==> src/rtl/mem_bus_ctrl_pkg.sv <==
// mem_bus_ctrl_pkg: shared state/access encodings and routing helper
package mem_bus_ctrl_pkg;

    typedef enum logic [1:0] {IDLE, ADDR, STROBE, HOLD} state_t;
    typedef enum logic [1:0] {ACC_FETCH, ACC_READ, ACC_WRITE} acc_t;

    function automatic logic is_int(input logic [15:0] a, input int aw);
        return (a >> aw) == 16'd0;
    endfunction

endpackage

==> src/rtl/mem_bus_ctrl_if.sv <==
// mem_bus_ctrl_if: core-side fetch/read/write request bus
interface mem_bus_ctrl_if;

    logic        rom_en;
    logic [15:0] rom_addr;
    logic [7:0]  rom_data;
    logic        rom_ready;
    logic        ram_rd_en;
    logic [15:0] ram_rd_addr;
    logic [7:0]  ram_rd_data;
    logic        ram_rd_ready;
    logic        ram_wr_en;
    logic [15:0] ram_wr_addr;
    logic [7:0]  ram_wr_data;
    logic        ram_wr_ready;
    logic        busy;

    modport master (
        output rom_en, rom_addr, ram_rd_en, ram_rd_addr, ram_wr_en, ram_wr_addr, ram_wr_data,
        input  rom_data, rom_ready, ram_rd_data, ram_rd_ready, ram_wr_ready, busy
    );

    modport slave (
        input  rom_en, rom_addr, ram_rd_en, ram_rd_addr, ram_wr_en, ram_wr_addr, ram_wr_data,
        output rom_data, rom_ready, ram_rd_data, ram_rd_ready, ram_wr_ready, busy
    );

endinterface

==> src/rtl/mem_bus_ctrl_ext_bus_seq.sv <==
// ext_bus_seq: multiplexed external bus sequencer (ADDR, STROBE with wait states, HOLD)
module ext_bus_seq
    import mem_bus_ctrl_pkg::*;
#(
    parameter int WAIT_STATES = 2
) (
    input  logic        clk,
    input  logic        rst,
    input  logic        start,
    input  acc_t        acc_in,
    input  logic [15:0] addr,
    input  logic [7:0]  wdata,
    output acc_t        acc,
    output logic        busy,
    output logic        done,
    output logic        sample,
    output logic        ale,
    output logic        p0_oe,
    output logic [7:0]  p0_out,
    output logic [7:0]  p2_out,
    output logic        psen_n,
    output logic        rd_n,
    output logic        wr_n
);

    state_t      state, state_n;
    logic [3:0]  cnt, cnt_n;
    logic [15:0] a_q;
    logic [7:0]  d_q;
    logic        wr;

    always_ff @(posedge clk) begin
        if (rst) begin
            state <= IDLE;
            cnt   <= '0;
            a_q   <= '0;
            d_q   <= '0;
            acc   <= ACC_FETCH;
        end else begin
            state <= state_n;
            cnt   <= cnt_n;
            if (start) begin
                a_q <= addr;
                d_q <= wdata;
                acc <= acc_in;
            end
        end
    end

    assign wr = acc == ACC_WRITE;

    always_comb begin
        state_n = state;
        cnt_n   = cnt;
        busy    = state != IDLE;
        done    = state == HOLD;
        sample  = 1'b0;
        ale     = 1'b0;
        p0_oe   = 1'b0;
        p0_out  = '0;
        p2_out  = a_q[15:8];
        psen_n  = 1'b1;
        rd_n    = 1'b1;
        wr_n    = 1'b1;
        case (state)
            IDLE: state_n = start ? ADDR : IDLE;
            ADDR: begin
                ale     = 1'b1;
                p0_oe   = 1'b1;
                p0_out  = a_q[7:0];
                cnt_n   = 4'(WAIT_STATES);
                state_n = STROBE;
            end
            STROBE: begin
                psen_n  = acc != ACC_FETCH;
                rd_n    = acc != ACC_READ;
                wr_n    = !wr;
                p0_oe   = wr;
                p0_out  = wr ? d_q : '0;
                // read data is taken on the final strobe cycle so slow devices get every wait state
                sample  = cnt == 4'd0 && !wr;
                cnt_n   = cnt == 4'd0 ? cnt : cnt - 4'd1;
                state_n = cnt == 4'd0 ? HOLD : STROBE;
            end
            HOLD: begin
                p0_oe   = wr;
                p0_out  = wr ? d_q : '0;
                state_n = IDLE;
            end
            default: state_n = IDLE;
        endcase
    end

endmodule

==> src/rtl/mem_bus_ctrl.sv <==
// mem_bus_ctrl: arbitrates core fetch/read/write and routes to internal ROM/RAM or the external bus
module mem_bus_ctrl
    import mem_bus_ctrl_pkg::*;
#(
    parameter int INT_ROM_AW  = 12,
    parameter int INT_RAM_AW  = 8,
    parameter int WAIT_STATES = 2
) (
    input  logic                  clk,
    input  logic                  rst,
    mem_bus_ctrl_if.slave         bus,
    output logic                  irom_en,
    output logic [INT_ROM_AW-1:0] irom_addr,
    input  logic [7:0]            irom_data,
    output logic                  iram_rd_en,
    output logic [INT_RAM_AW-1:0] iram_rd_addr,
    input  logic [7:0]            iram_rd_data,
    output logic                  iram_wr_en,
    output logic [INT_RAM_AW-1:0] iram_wr_addr,
    output logic [7:0]            iram_wr_data,
    input  logic                  ea_n,
    input  logic [7:0]            p0_in,
    output logic [7:0]            p0_out,
    output logic                  p0_oe,
    output logic [7:0]            p2_out,
    output logic                  ale,
    output logic                  psen_n,
    output logic                  rd_n,
    output logic                  wr_n
);

    acc_t        acc_sel, acc_cur;
    logic [15:0] addr;
    logic        go, int_hit, start, seq_busy, done, sample;
    logic        f_q, r_q, w_q;
    logic [7:0]  rd_q;

    always_comb begin
        acc_sel      = bus.ram_wr_en ? ACC_WRITE : bus.ram_rd_en ? ACC_READ : ACC_FETCH;
        addr         = acc_sel == ACC_WRITE ? bus.ram_wr_addr :
                       acc_sel == ACC_READ  ? bus.ram_rd_addr : bus.rom_addr;
        int_hit      = acc_sel == ACC_FETCH ? ea_n && is_int(addr, INT_ROM_AW) : is_int(addr, INT_RAM_AW);
        // requests stay asserted during their ready cycle, so a pending internal ready blocks re-acceptance
        go           = !rst && !seq_busy && !(f_q || r_q || w_q) &&
                       (bus.ram_wr_en || bus.ram_rd_en || bus.rom_en);
        start        = go && !int_hit;
        irom_en      = go && int_hit && acc_sel == ACC_FETCH;
        iram_rd_en   = go && int_hit && acc_sel == ACC_READ;
        iram_wr_en   = go && int_hit && acc_sel == ACC_WRITE;
        irom_addr    = irom_en ? bus.rom_addr[INT_ROM_AW-1:0] : '0;
        iram_rd_addr = iram_rd_en ? bus.ram_rd_addr[INT_RAM_AW-1:0] : '0;
        iram_wr_addr = iram_wr_en ? bus.ram_wr_addr[INT_RAM_AW-1:0] : '0;
        iram_wr_data = iram_wr_en ? bus.ram_wr_data : '0;
    end

    always_ff @(posedge clk) begin
        if (rst) begin
            f_q  <= 1'b0;
            r_q  <= 1'b0;
            w_q  <= 1'b0;
            rd_q <= '0;
        end else begin
            f_q <= irom_en;
            r_q <= iram_rd_en;
            w_q <= iram_wr_en;
            if (irom_en)
                rd_q <= irom_data;
            else if (sample)
                rd_q <= p0_in;
        end
    end

    assign bus.rom_ready    = f_q || (done && acc_cur == ACC_FETCH);
    assign bus.ram_rd_ready = r_q || (done && acc_cur == ACC_READ);
    assign bus.ram_wr_ready = w_q || (done && acc_cur == ACC_WRITE);
    assign bus.rom_data     = rd_q;
    assign bus.ram_rd_data  = r_q ? iram_rd_data : rd_q;
    assign bus.busy         = seq_busy;

    ext_bus_seq #(.WAIT_STATES(WAIT_STATES)) u_seq (
        .clk    (clk),
        .rst    (rst),
        .start  (start),
        .acc_in (acc_sel),
        .addr   (addr),
        .wdata  (bus.ram_wr_data),
        .acc    (acc_cur),
        .busy   (seq_busy),
        .done   (done),
        .sample (sample),
        .ale    (ale),
        .p0_oe  (p0_oe),
        .p0_out (p0_out),
        .p2_out (p2_out),
        .psen_n (psen_n),
        .rd_n   (rd_n),
        .wr_n   (wr_n)
    );

endmodule

==> src/flat_wrapper.sv <==
// flat-port wrapper written by rule: the top's interface ports become plain ports
module mem_bus_ctrl_flat import mem_bus_ctrl_pkg::*;
#(
    parameter int INT_ROM_AW  = 12,
    parameter int INT_RAM_AW  = 8,
    parameter int WAIT_STATES = 2
)
  (clk, rst, irom_en, irom_addr, irom_data, iram_rd_en, iram_rd_addr, iram_rd_data, iram_wr_en, iram_wr_addr, iram_wr_data, ea_n, p0_in, p0_out, p0_oe, p2_out, ale, psen_n, rd_n, wr_n, bus_rom_en, bus_rom_addr, bus_ram_rd_en, bus_ram_rd_addr, bus_ram_wr_en, bus_ram_wr_addr, bus_ram_wr_data, bus_rom_data, bus_rom_ready, bus_ram_rd_data, bus_ram_rd_ready, bus_ram_wr_ready, bus_busy);
  mem_bus_ctrl_if bus_i ();
  input  logic clk;
  input  logic rst;
  output logic irom_en;
  output logic [INT_ROM_AW-1:0] irom_addr;
  input  logic [7:0] irom_data;
  output logic iram_rd_en;
  output logic [INT_RAM_AW-1:0] iram_rd_addr;
  input  logic [7:0] iram_rd_data;
  output logic iram_wr_en;
  output logic [INT_RAM_AW-1:0] iram_wr_addr;
  output logic [7:0] iram_wr_data;
  input  logic ea_n;
  input  logic [7:0] p0_in;
  output logic [7:0] p0_out;
  output logic p0_oe;
  output logic [7:0] p2_out;
  output logic ale;
  output logic psen_n;
  output logic rd_n;
  output logic wr_n;
  input wire logic [$bits(bus_i.rom_en)-1:0] bus_rom_en;
  input wire logic [$bits(bus_i.rom_addr)-1:0] bus_rom_addr;
  input wire logic [$bits(bus_i.ram_rd_en)-1:0] bus_ram_rd_en;
  input wire logic [$bits(bus_i.ram_rd_addr)-1:0] bus_ram_rd_addr;
  input wire logic [$bits(bus_i.ram_wr_en)-1:0] bus_ram_wr_en;
  input wire logic [$bits(bus_i.ram_wr_addr)-1:0] bus_ram_wr_addr;
  input wire logic [$bits(bus_i.ram_wr_data)-1:0] bus_ram_wr_data;
  output wire logic [$bits(bus_i.rom_data)-1:0] bus_rom_data;
  output wire logic [$bits(bus_i.rom_ready)-1:0] bus_rom_ready;
  output wire logic [$bits(bus_i.ram_rd_data)-1:0] bus_ram_rd_data;
  output wire logic [$bits(bus_i.ram_rd_ready)-1:0] bus_ram_rd_ready;
  output wire logic [$bits(bus_i.ram_wr_ready)-1:0] bus_ram_wr_ready;
  output wire logic [$bits(bus_i.busy)-1:0] bus_busy;
  assign bus_i.rom_en = bus_rom_en;
  assign bus_i.rom_addr = bus_rom_addr;
  assign bus_i.ram_rd_en = bus_ram_rd_en;
  assign bus_i.ram_rd_addr = bus_ram_rd_addr;
  assign bus_i.ram_wr_en = bus_ram_wr_en;
  assign bus_i.ram_wr_addr = bus_ram_wr_addr;
  assign bus_i.ram_wr_data = bus_ram_wr_data;
  assign bus_rom_data = bus_i.rom_data;
  assign bus_rom_ready = bus_i.rom_ready;
  assign bus_ram_rd_data = bus_i.ram_rd_data;
  assign bus_ram_rd_ready = bus_i.ram_rd_ready;
  assign bus_ram_wr_ready = bus_i.ram_wr_ready;
  assign bus_busy = bus_i.busy;
  mem_bus_ctrl #(.INT_ROM_AW(INT_ROM_AW), .INT_RAM_AW(INT_RAM_AW), .WAIT_STATES(WAIT_STATES)) u_core (.clk(clk), .rst(rst), .bus(bus_i), .irom_en(irom_en), .irom_addr(irom_addr), .irom_data(irom_data), .iram_rd_en(iram_rd_en), .iram_rd_addr(iram_rd_addr), .iram_rd_data(iram_rd_data), .iram_wr_en(iram_wr_en), .iram_wr_addr(iram_wr_addr), .iram_wr_data(iram_wr_data), .ea_n(ea_n), .p0_in(p0_in), .p0_out(p0_out), .p0_oe(p0_oe), .p2_out(p2_out), .ale(ale), .psen_n(psen_n), .rd_n(rd_n), .wr_n(wr_n));
endmodule
==> config.mk <==
export PLATFORM = asap7
export DESIGN_NAME = mem_bus_ctrl_flat
export DESIGN_NICKNAME = d
export VERILOG_FILES = /design/src/rtl/mem_bus_ctrl_pkg.sv /design/src/rtl/mem_bus_ctrl_if.sv /design/src/rtl/mem_bus_ctrl_ext_bus_seq.sv /design/src/rtl/mem_bus_ctrl.sv /design/src/flat_wrapper.sv
export SDC_FILE = /design/constraint.sdc
export NUM_CORES = 1
export LEC_CHECK = 0
export BUFFER_PORTS_ARGS = -buffer_cell BUFx2_ASAP7_75t_R
export CELL_PAD_IN_SITES_DETAIL_PLACEMENT = 0
export CELL_PAD_IN_SITES_GLOBAL_PLACEMENT = 1
export CORE_UTILIZATION = 38
export CORNER = BC
export CTS_CLUSTER_DIAMETER = 25
export DETAILED_ROUTE_END_ITERATION = 10
export PLACE_DENSITY_LB_ADDON = 0.1
export SYNTH_ARGS = -nofsm -noshare
export SYNTH_HDL_FRONTEND = slang
export SYNTH_HIERARCHICAL = 1
export SYNTH_MINIMUM_KEEP_SIZE = 0
export SYNTH_SLANG_ARGS = --single-unit
==> constraint.sdc <==
# times in ps, capacitances in fF
create_clock -name clk -period 490 [get_ports clk]
set_input_delay 49 -clock clk [delete_from_list [all_inputs] [get_ports clk]]
set_output_delay 49 -clock clk [all_outputs]
set_load 2 [all_outputs]
==> flow_summary.json, run 1 <==
{
  "status": "completed",
  "synth_xor_xnor_area_share_pct": 0.371,
  "worst_pin_slew_ps": 158,
  "fillers": 643,
  "cts_root_buf": "BUFx2",
  "holdWs_ps": 17.0,
  "num_io_pins": 166,
  "cts_tree": "done",
  "grt_pass1_vias": 3552,
  "final-hold-violation-count": 0,
  "synth.avg_cell_area_um2": 0.116,
  "combPwrFrac_pct": 45.3,
  "finalCritPeriodShare_pct": 74.7,
  "cp_slowest_cell": "AND4x2",
  "cts_setup_buffers": 0,
  "slew_headroom_pct": 50.7,
  "max_stage_delay_ps": 63,
  "switching_share_pct": 36.0,
  "fin_nets": 595,
  "clkSinkCount": 43,
  "peakVddDrop_v": 0.00300,
  "first_iter_violations": 58,
  "synth_seq_area_share_pct": 29.0,
  "io_buffers": 165,
  "mostFrequentLayoutCells": "BUFx2 (171), AND2x2 (51), NAND2x1 (43), DFFHQNx1 (43), INVx1 (37)",
  "die_height_um": 12.7,
  "antenna_left": 0,
  "slew_viol_final": 0,
  "die_x_um": 12.7,
  "rsz0062_at_grt": "no",
  "grt_pass1_wl_um": 1640,
  "num_vias": 3573,
  "p_sw_w": 0.000172,
  "drt-total-wl_um": 1030,
  "wl_m3_um": 413,
  "drt-m2-wl_um": 437,
  "drc": 0,
  "endpoint_kind": "output pin",
  "finalCriticalPeriod_ps": 366,
  "synth_fp_nets": 459,
  "die_area_um2": 160,
  "synth-simple-area-share_pct": 33.0,
  "finalSetupViolCount": 0,
  "p_seq_share_pct": 43.0,
  "cp.required_ps": 441,
  "syn_area_um2": 43.2,
  "critPathTopFamily": "simple AND/OR/NAND/NOR gates",
  "cts_buffers": 5,
  "antenna_cells": 0,
  "area_delta_synth_final_pct": 26.9,
  "clock_latency_ps": 39,
  "final_layout_size_suffix_gt1_share_pct": 56.7,
  "path_max_fanout": 26,
  "synth_comb_area_leader": "simple AND/OR/NAND/NOR gates",
  "postCtsHoldBufs": 0,
  "arrival_ps": 317,
  "track_usage_pct": 7.70,
  "fmax_ghz": 2.73,
  "intPower_w": 0.000305,
  "hold_class": "input port to flip-flop",
  "ys_seq_elements": 43,
  "wire_per_inst_um": 1.76,
  "synth-compound-area-share_pct": 25.9,
  "clk_pin_slew_ps": 26,
  "rows": 39,
  "hpwl_um": 856,
  "cts-htree-levels": 2,
  "globalplace.congestion": 0.557,
  "drv_cap": 0,
  "wl_m4_um": 131,
  "ctsResizeCount": 0,
  "ys_warn_count": 34,
  "ys_types": 30,
  "finClkSkew_ps": 3.17,
  "cts_max_path_buffers": 2,
  "dr.pass1.iters": 4,
  "start_util_pct": 38.7,
  "viasPerCell": 6.10,
  "grt_max_degree": 53,
  "final_common_cell": "BUFx2",
  "synth_fa_ha_area_share_pct": 0,
  "startpoint_type": "input port",
  "criticalPathCategory": "input port to output pin",
  "coreArea_um2": 111,
  "grt-ovfl-total": 0,
  "cp_cell_sequence": "BUFx2 > INVx3 > AOI21x1 > OA211x2 > AND4x2 > AND4x2 > AND2x2 > BUFx2",
  "path_buf_inv": 3,
  "syn_inst": 373,
  "fin_setup_tns_ps": 0,
  "powerDensity_nw_per_um2": 8690,
  "power_frac_clock_pct": 11.8,
  "leakage_nw": 35.8
}
## cell usage after synthesis
master | instances | share of area, %
OR4x1 | 2 | 0.47
INVx1 | 37 | 3.7
BUFx4f | 1 | 0.27
AND4x1 | 6 | 1.4
AND3x1 | 17 | 3.4
NAND2x1 | 43 | 8.7
OA21x2 | 10 | 2.4
BUFx2 | 28 | 4.7
AO21x1 | 25 | 5.1
NAND2x2 | 1 | 0.34
AO221x1 | 9 | 3.0
XNOR2x2 | 1 | 0.37
BUFx6f | 3 | 1.0
AND5x1 | 1 | 0.27
BUFx3 | 3 | 0.61
OA211x2 | 35 | 9.5
OAI21x1 | 2 | 0.54
INVx2 | 3 | 0.41
NOR3x1 | 1 | 0.37
BUFx12f | 1 | 0.61
AND2x4 | 10 | 3.4
NOR2x1 | 11 | 2.2
AOI21x1 | 10 | 2.7
OR2x2 | 1 | 0.20
AND2x2 | 51 | 10
OR3x1 | 5 | 1.0
OAI22x1 | 8 | 2.7
INVx3 | 2 | 0.34
DFFHQNx1 | 43 | 29
AND4x2 | 3 | 0.81
## metal layers
metal	part of all wire (%)	global-route usage [%]	vias to the layer above
M2	42	17.5	1776
M7	0	0	-
M4	13	4.54	59
M5	4.9	2.84	0
M1	-	-	1518
M3	40	13.3	220
M6	0	0	0
## registers in the layout, indices dropped and copies added (netlist names)
signal and count:
u_core/w_q 1, u_core/u_seq/d_q 8, u_core/u_seq/cnt 4, u_core/u_seq/state 2, u_core/u_seq/acc 2, u_core/bus.rom_data 8
u_core/r_q 1, u_core/f_q 1, u_core/u_seq/a_q 16
## worst register-to-register path, delay by kind of cell, from the launching register on
| family | cells | stage delay [ps] |
|---|---|---|
| simple gates | 5 | 126 |
| flops | 1 | 69 |
| buf+inv | 2 | 63 |
| compound gates | 1 | 22 |
## worst paths after layout
| path | end | slack [ps] | from | cells past startpoint |
|---|---|---|---|---|
| min reg2reg | u_core/u_seq/cnt[3]$_SDFFE_PP0P_ | 53 | u_core/u_seq/cnt[3]$_SDFFE_PP0P_ | 2 |
| min | u_core/u_seq/cnt[0]$_SDFFE_PP0P_ | 17 | rst | 2 |
| max | iram_wr_addr[2] | 124 | bus_ram_rd_en | 8 |
| max reg2reg | u_core/u_seq/d_q[2]$_SDFFE_PP0P_ | 202 | u_core/u_seq/state[1]$_SDFF_PP0_ | 8 |
## through the flow
stage / area (um2) / utilization [%] / total power, W / std cells / worst slack [ps]
after global routing: 54.8 / 49.2 / 0.000495 / 586 / 113
final: 54.8 / 49.2 / 0.000476 / 586 / 124
after CTS: 54.8 / 49.2 / 0.000479 / 586 / 125
after detailed placement: 54.4 / 48.8 / 0.000427 / 580 / 121
after global placement: 54.4 / 48.8 / 0.000426 / 580 / 125
after floorplan: 43.2 / - / 0.000388 / 373 / 221
## power groups by stage
stage / sequential (W) / combinational (W) / clock (W)
2_1_floorplan: 0.000202 / 0.000186 / 0
3_3_place_gp: 0.000211 / 0.000215 / 0
3_5_place_dp: 0.000211 / 0.000217 / 0
4_1_cts: 0.000205 / 0.000217 / 0.0000574
5_1_grt: 0.000207 / 0.000228 / 0.0000607
6_report: 0.000205 / 0.000216 / 0.0000560
## cell type report
| type | count | area (um2) | area share, % |
|---|---|---|---|
| sequential | 43 | 12.5 | 22.9 |
| clock buffer | 6 | 0.437 | 0.798 |
| tap | 78 | 2.27 | 4.15 |
| multi-input combinational | 252 | 25.6 | 46.7 |
| timing repair buffer | 165 | 12.0 | 22.0 |
| inverter | 42 | 1.94 | 3.54 |
## cells by family (layout without fill, tap and decap cells)
family | count (synthesis) | count (layout)
flip-flops | 43 | 43
AO/OA/AOI/OAI | 99 | 99
AND/OR/NAND/NOR | 152 | 152
XOR/XNOR | 1 | 1
buffers and inverters | 78 | 213
Note: power is estimated with default switching activity, not from simulation.
==> run 2, diff against run 1 <==
--- a/config.mk
+++ b/config.mk
@@ -8,7 +8,7 @@
 export BUFFER_PORTS_ARGS = -buffer_cell BUFx2_ASAP7_75t_R
 export CELL_PAD_IN_SITES_DETAIL_PLACEMENT = 0
 export CELL_PAD_IN_SITES_GLOBAL_PLACEMENT = 1
-export CORE_UTILIZATION = 38
+export CORE_UTILIZATION = 35
 export CORNER = BC
 export CTS_CLUSTER_DIAMETER = 25
 export DETAILED_ROUTE_END_ITERATION = 10
==> constraint.sdc (replaced) <==
# times in ps, capacitances in fF
create_clock -name clk -period 360 [get_ports clk]
set_input_delay 36 -clock clk [delete_from_list [all_inputs] [get_ports clk]]
set_output_delay 36 -clock clk [all_outputs]
set_load 2 [all_outputs]
==> run 2 against run 1 <==
Clock skew down 1.3 ps. Combinational power up 38%. Non-clock buffer count up 6. Count of clock-buffer cells in the layout up 1. First-iteration DRC count up 12%. Flip-flop and latch count unchanged. Utilization down 2.3 points. Power up 47%.
==> flow_summary.json, run 2 (synthesis results as in run 1) <==
{
  "rsz0062_at_grt": "no",
  "antenna_left": 0,
  "startpoint_type": "input port",
  "antenna_cells": 0,
  "wl_m3_um": 433,
  "area_delta_synth_final_pct": 29.7,
  "num_io_pins": 166,
  "max_stage_delay_ps": 44,
  "cts_root_buf": "BUFx4",
  "critPathMostFrequentCell": "BUFx2",
  "largest_reg_flops": 16,
  "die_x_um": 13.1,
  "leakage_nw": 36.9,
  "io_buffers": 165,
  "reg2reg_depth": 9,
  "grt_max_degree": 31,
  "cp.required_ps": 324,
  "final_layout_size_suffix_gt1_share_pct": 57.4,
  "viasPerCell": 6.02,
  "largest-register": "u_core/u_seq/a_q",
  "min-delay-start": "irom_data[1]",
  "mostFrequentLayoutCells": "BUFx2 (166), AND2x2 (51), NAND2x1 (43), DFFHQNx1 (43), INVx1 (37)",
  "powerDensity_nw_per_um2": 12500,
  "cp_slowest_cell": "AND4x2",
  "slew_headroom_pct": 59.8,
  "finalCriticalPeriod_ps": 323,
  "endpoint_kind": "output pin",
  "cts-htree-levels": 2,
  "drt-m2-wl_um": 433,
  "finClkSkew_ps": 1.90,
  "criticalPathCategory": "input port to output pin",
  "status": "completed",
  "reg2reg_slack_ps": 94,
  "min_to": "u_core/bus.rom_data[1]$_SDFFE_PP0P_",
  "coreArea_um2": 120,
  "r2r_start": "u_core/u_seq/state[1]$_SDFF_PP0_",
  "dr.pass1.iters": 2,
  "wl_m4_um": 159,
  "grt_pass1_wl_um": 1670,
  "cts_buffers": 5,
  "fmax_ghz": 3.10,
  "dp_slack_ps": 35.2,
  "grt-ovfl-total": 0,
  "cts_max_path_buffers": 2,
  "start_util_pct": 36.1,
  "finalCritPeriodShare_pct": 89.7,
  "clk_pin_slew_ps": 18,
  "worst_pin_slew_ps": 129,
  "arrival_ps": 287,
  "clkSinkCount": 43,
  "hold_class": "input port to flip-flop",
  "drc": 0,
  "cts_setup_buffers": 0,
  "fin_setup_tns_ps": 0,
  "fillers": 657,
  "drv_cap": 0,
  "reg2reg_to": "u_core/u_seq/a_q[10]$_SDFFE_PP0P_",
  "slew_viol_final": 0,
  "fin_nets": 601,
  "top_layer_used": "M5",
  "track_usage_pct": 7.59,
  "cp_cell_sequence": "BUFx2 > INVx3 > AOI21x1 > OA211x2 > AND4x2 > BUFx3 > AND4x1 > AND2x2 > BUFx2",
  "hpwl_um": 896,
  "first_iter_violations": 65,
  "globalplace.congestion": 0.565,
  "final.setup.worst_slack_ps": 37.2,
  "wire_per_inst_um": 1.81,
  "cts_tree": "done",
  "die_area_um2": 172,
  "path_max_fanout": 21,
  "grt_pass1_vias": 3572,
  "clock_latency_ps": 42,
  "whs_path_depth": 2,
  "final_core_util_pct": 46.8,
  "finalSetupViolCount": 0,
  "rows": 40,
  "final-hold-violation-count": 0,
  "place_inst": 587,
  "num_vias": 3590,
  "fin_cells": 596,
  "drt-total-wl_um": 1080,
  "peakVddDrop_v": 0.00449,
  "final_common_cell": "BUFx2",
  "die_height_um": 13.1
}
==> run 2: worst max-delay path: cells and delay by family <==
| family | cells | cell delay [ps] |
|---|---|---|
| buffers and inverters | 4 | 101 |
| AOI/OAI and AO/OA | 2 | 37 |
| and+or+nand+nor | 3 | 107 |
==> run 2: power breakdown <==
group	total (W)	switching, W	internal, W
clock network	0.000121	0.0000607	0.0000602
logic	0.000299	0.000144	0.000154
registers	0.000279	0.0000382	0.000240
==> run 2: layer usage <==
layer  vias up  global-route usage [%]
M7           -                       0
M4          57                    5.21
M3         228                    13.2
M2        1773                    16.7
M5           0                    2.59
M6           0                       0
M1        1532                       -
==> run 2: layout make-up <==
class	count	area (um2)	share of cell area (%)
timing repair buffer	171	12.7	22.6
inverter	42	1.94	3.46
sequential	43	12.5	22.4
multi-input combinational	252	25.6	45.7
clock inverter	1	0.0729	0.130
tap	80	2.33	4.17
clock buffer	7	0.860	1.54
==> run 2: worst max path at each step <==
stage | startpoint | endpoint | slack [ps] | cells after the start
floorplan | bus_ram_wr_en | u_core/u_seq/acc[1]$_SDFFE_PP0P_ | 104 | 11
global placement | bus_ram_rd_en | iram_rd_addr[2] | 38 | 9
detailed placement | bus_ram_rd_en | iram_rd_addr[4] | 35 | 9
CTS | bus_ram_rd_en | iram_rd_addr[4] | 34 | 9
global route | bus_ram_rd_en | iram_rd_addr[0] | 26 | 9
finish | bus_ram_rd_en | iram_rd_addr[1] | 37 | 9
==> run 2: what timing repair did <==
item / in CTS / in global routing
hold buffers: 0 / 1
hold endpoints to repair: 0 / 1
gates resized for setup: 0 / 0
==> run 2: per-stage QoR <==
step	cell area, um2	power, W	hold slack [ps]
after floorplan	43.2	0.000528	30.7
after global placement	55.0	0.000584	47.9
after detailed placement	55.0	0.000587	48.2
after CTS	55.9	0.000703	0.791
after global routing	56.0	0.000724	8.97
final	56.0	0.000698	11.9
==> run 3, diff against run 2 <==
--- a/config.mk
+++ b/config.mk
@@ -8,7 +8,7 @@
 export BUFFER_PORTS_ARGS = -buffer_cell BUFx2_ASAP7_75t_R
 export CELL_PAD_IN_SITES_DETAIL_PLACEMENT = 0
 export CELL_PAD_IN_SITES_GLOBAL_PLACEMENT = 1
-export CORE_UTILIZATION = 35
+export CORE_UTILIZATION = 32
 export CORNER = BC
 export CTS_CLUSTER_DIAMETER = 25
 export DETAILED_ROUTE_END_ITERATION = 10
==> constraint.sdc (replaced) <==
# times in ps, capacitances in fF
create_clock -name clk -period 280 [get_ports clk]
set_input_delay 28 -clock clk [delete_from_list [all_inputs] [get_ports clk]]
set_output_delay 28 -clock clk [all_outputs]
set_load 2 [all_outputs]
==> run 3 against run 2 <==
Flip-flop and latch count unchanged. Clock skew increased by 0.46 ps. Cell count up 1.7%. Sequential power increased by 25%. Count of clock-buffer cells in the layout fell by 1. Combinational power is 33% higher. Routed wire length is 2.0% higher. Power grew 25%. Non-clock buffer count rose by 7. First-iteration DRC count up 7.7%.
==> flow_summary.json, run 3 (synthesis results as in run 1) <==
{
  "cp_slowest_cell": "DFFHQNx1",
  "grt_pass1_vias": 3601,
  "cp.required_ps": 252,
  "drc": 0,
  "die_height_um": 13.6,
  "hold_class": "input port to flip-flop",
  "startpoint_type": "flip-flop",
  "rsz0062_at_grt": "no",
  "cts_max_path_buffers": 2,
  "hpwl_um": 921,
  "worstSetupPathDepth": 6,
  "coreArea_um2": 131,
  "final_layout_size_suffix_gt1_share_pct": 57.9,
  "cp_cell_sequence": "AND5x1 > AND2x2 > AND4x2 > BUFx6f > AND2x2 > BUFx2",
  "fin_nets": 608,
  "finalSetupViolCount": 0,
  "drt-total-wl_um": 1100,
  "ctsResizeCount": 0,
  "reg2reg_depth": 8,
  "clkSinkCount": 43,
  "io_buffers": 165,
  "slew_viol_final": 0,
  "path_max_fanout": 10,
  "clock_latency_ps": 42,
  "dr.pass1.iters": 4,
  "wire_per_inst_um": 1.81,
  "max_stage_delay_ps": 58,
  "slew_headroom_pct": 60.0,
  "die_x_um": 13.6,
  "grt_max_degree": 35,
  "drv_cap": 0,
  "critPathMostFrequentCell": "AND2x2",
  "cts_buffers": 5,
  "arrival_ps": 242,
  "finalCritPeriodShare_pct": 96.5,
  "grt-ovfl-total": 0,
  "final_common_cell": "BUFx2",
  "globalplace.congestion": 0.570,
  "start_util_pct": 32.9,
  "final_core_util_pct": 43.1,
  "fin_cells": 606,
  "path_buf_inv": 2,
  "num_vias": 3615,
  "largest-register": "u_core/u_seq/a_q",
  "track_usage_pct": 7.22,
  "criticalPathCategory": "flip-flop to output pin",
  "antenna_left": 0,
  "die_area_um2": 185,
  "finClkSkew_ps": 2.35,
  "grt_pass1_wl_um": 1710,
  "viasPerCell": 5.97,
  "cts-htree-levels": 2,
  "place_inst": 596,
  "cts_tree": "done",
  "cts_root_buf": "BUFx4",
  "final-hold-violation-count": 0,
  "fmax_ghz": 3.70,
  "mostFrequentLayoutCells": "BUFx2 (167), AND2x2 (51), NAND2x1 (43), DFFHQNx1 (43), INVx1 (37)",
  "worst_pin_slew_ps": 128,
  "first_iter_violations": 70,
  "area_delta_synth_final_pct": 30.8,
  "finalCriticalPeriod_ps": 270,
  "status": "completed",
  "powerDensity_nw_per_um2": 15400,
  "peakVddDrop_v": 0.00313,
  "antenna_cells": 0,
  "num_io_pins": 166,
  "leakage_nw": 37.4,
  "fin_setup_tns_ps": 0,
  "critPathTopFamily": "simple AND/OR/NAND/NOR gates",
  "whs_path_depth": 2,
  "rows": 42,
  "endpoint_kind": "output pin",
  "clk_pin_slew_ps": 19,
  "largest_reg_flops": 16
}
-- run 3: cell count changes in the layout (fill, tap and decap cells not counted), sizes merged --
cell,delta
BUF,+6
-- run 3: final timing paths --
| kind | slack, ps | start | to |
|---|---|---|---|
| max | 10 | u_core/r_q$_SDFF_PP0_ | iram_wr_addr[3] |
| min | 3 | irom_data[5] | u_core/bus.rom_data[5]$_SDFFE_PP0P_ |
| max reg2reg | 53 | u_core/u_seq/state[1]$_SDFF_PP0_ | u_core/bus.rom_data[5]$_SDFFE_PP0P_ |
| min reg2reg | 53 | u_core/u_seq/cnt[3]$_SDFFE_PP0P_ | u_core/u_seq/cnt[3]$_SDFFE_PP0P_ |
-- run 3: per-stage QoR --
stage               worst slack, ps  instance area [um2]  power, W  hold slack [ps]
floorplan                      32.0                 43.2  0.000679             22.7
global placement               12.5                 55.5  0.000756             40.6
detailed placement             9.23                 55.5  0.000758             40.8
CTS                            9.25                 56.5  0.000877             2.84
global route                  0.510                 56.5  0.000904             1.23
finish                         9.83                 56.5  0.000872             3.46
-- run 3: layer usage --
metal  vias to the layer above  routed length (um)  global-route usage (%)  part of all wire, %
M3                         235                 430                    12.1                   39
M1                        1545                   -                       -                    -
M7                           -                   0                       0                    0
M4                          59                 152                    4.31                   14
M6                           0                   0                       0                    0
M2                        1776                 472                    17.1                   43
M5                           0                  43                    2.26                  3.9
-- run 3: area by class of cell --
type,count,area (um2)
sequential,43,12.5
multi-input combinational,252,25.6
clock inverter,1,0.0729
timing repair buffer,178,13.3
inverter,42,1.94
clock buffer,6,0.583
fill,731,74.6
tap,84,2.45
-- run 3: power breakdown --
part | total [W] | internal, W | switching (W)
Sequential | 0.000348 | 0.000309 | 0.0000392
Combinational | 0.000398 | 0.000201 | 0.000197
Clock | 0.000125 | 0.0000495 | 0.0000759
-- run 3: worst reg2reg max path: stages, from the launching register on --
cell,delay [ps]
DFFHQNx1,41
BUFx3,24
INVx3,8
AND4x2,33
AND3x1,22
OA21x2,35
NOR2x1,17
AO221x1,23
OA211x2,25
-- run 3: what timing repair did --
item | 4_1_cts | 5_1_grt
hold buffers | 1 | 0
endpoints found under the hold margin | 2 | 0
setup endpoints to repair | 16 | 0
setup buffers | 2 | 0
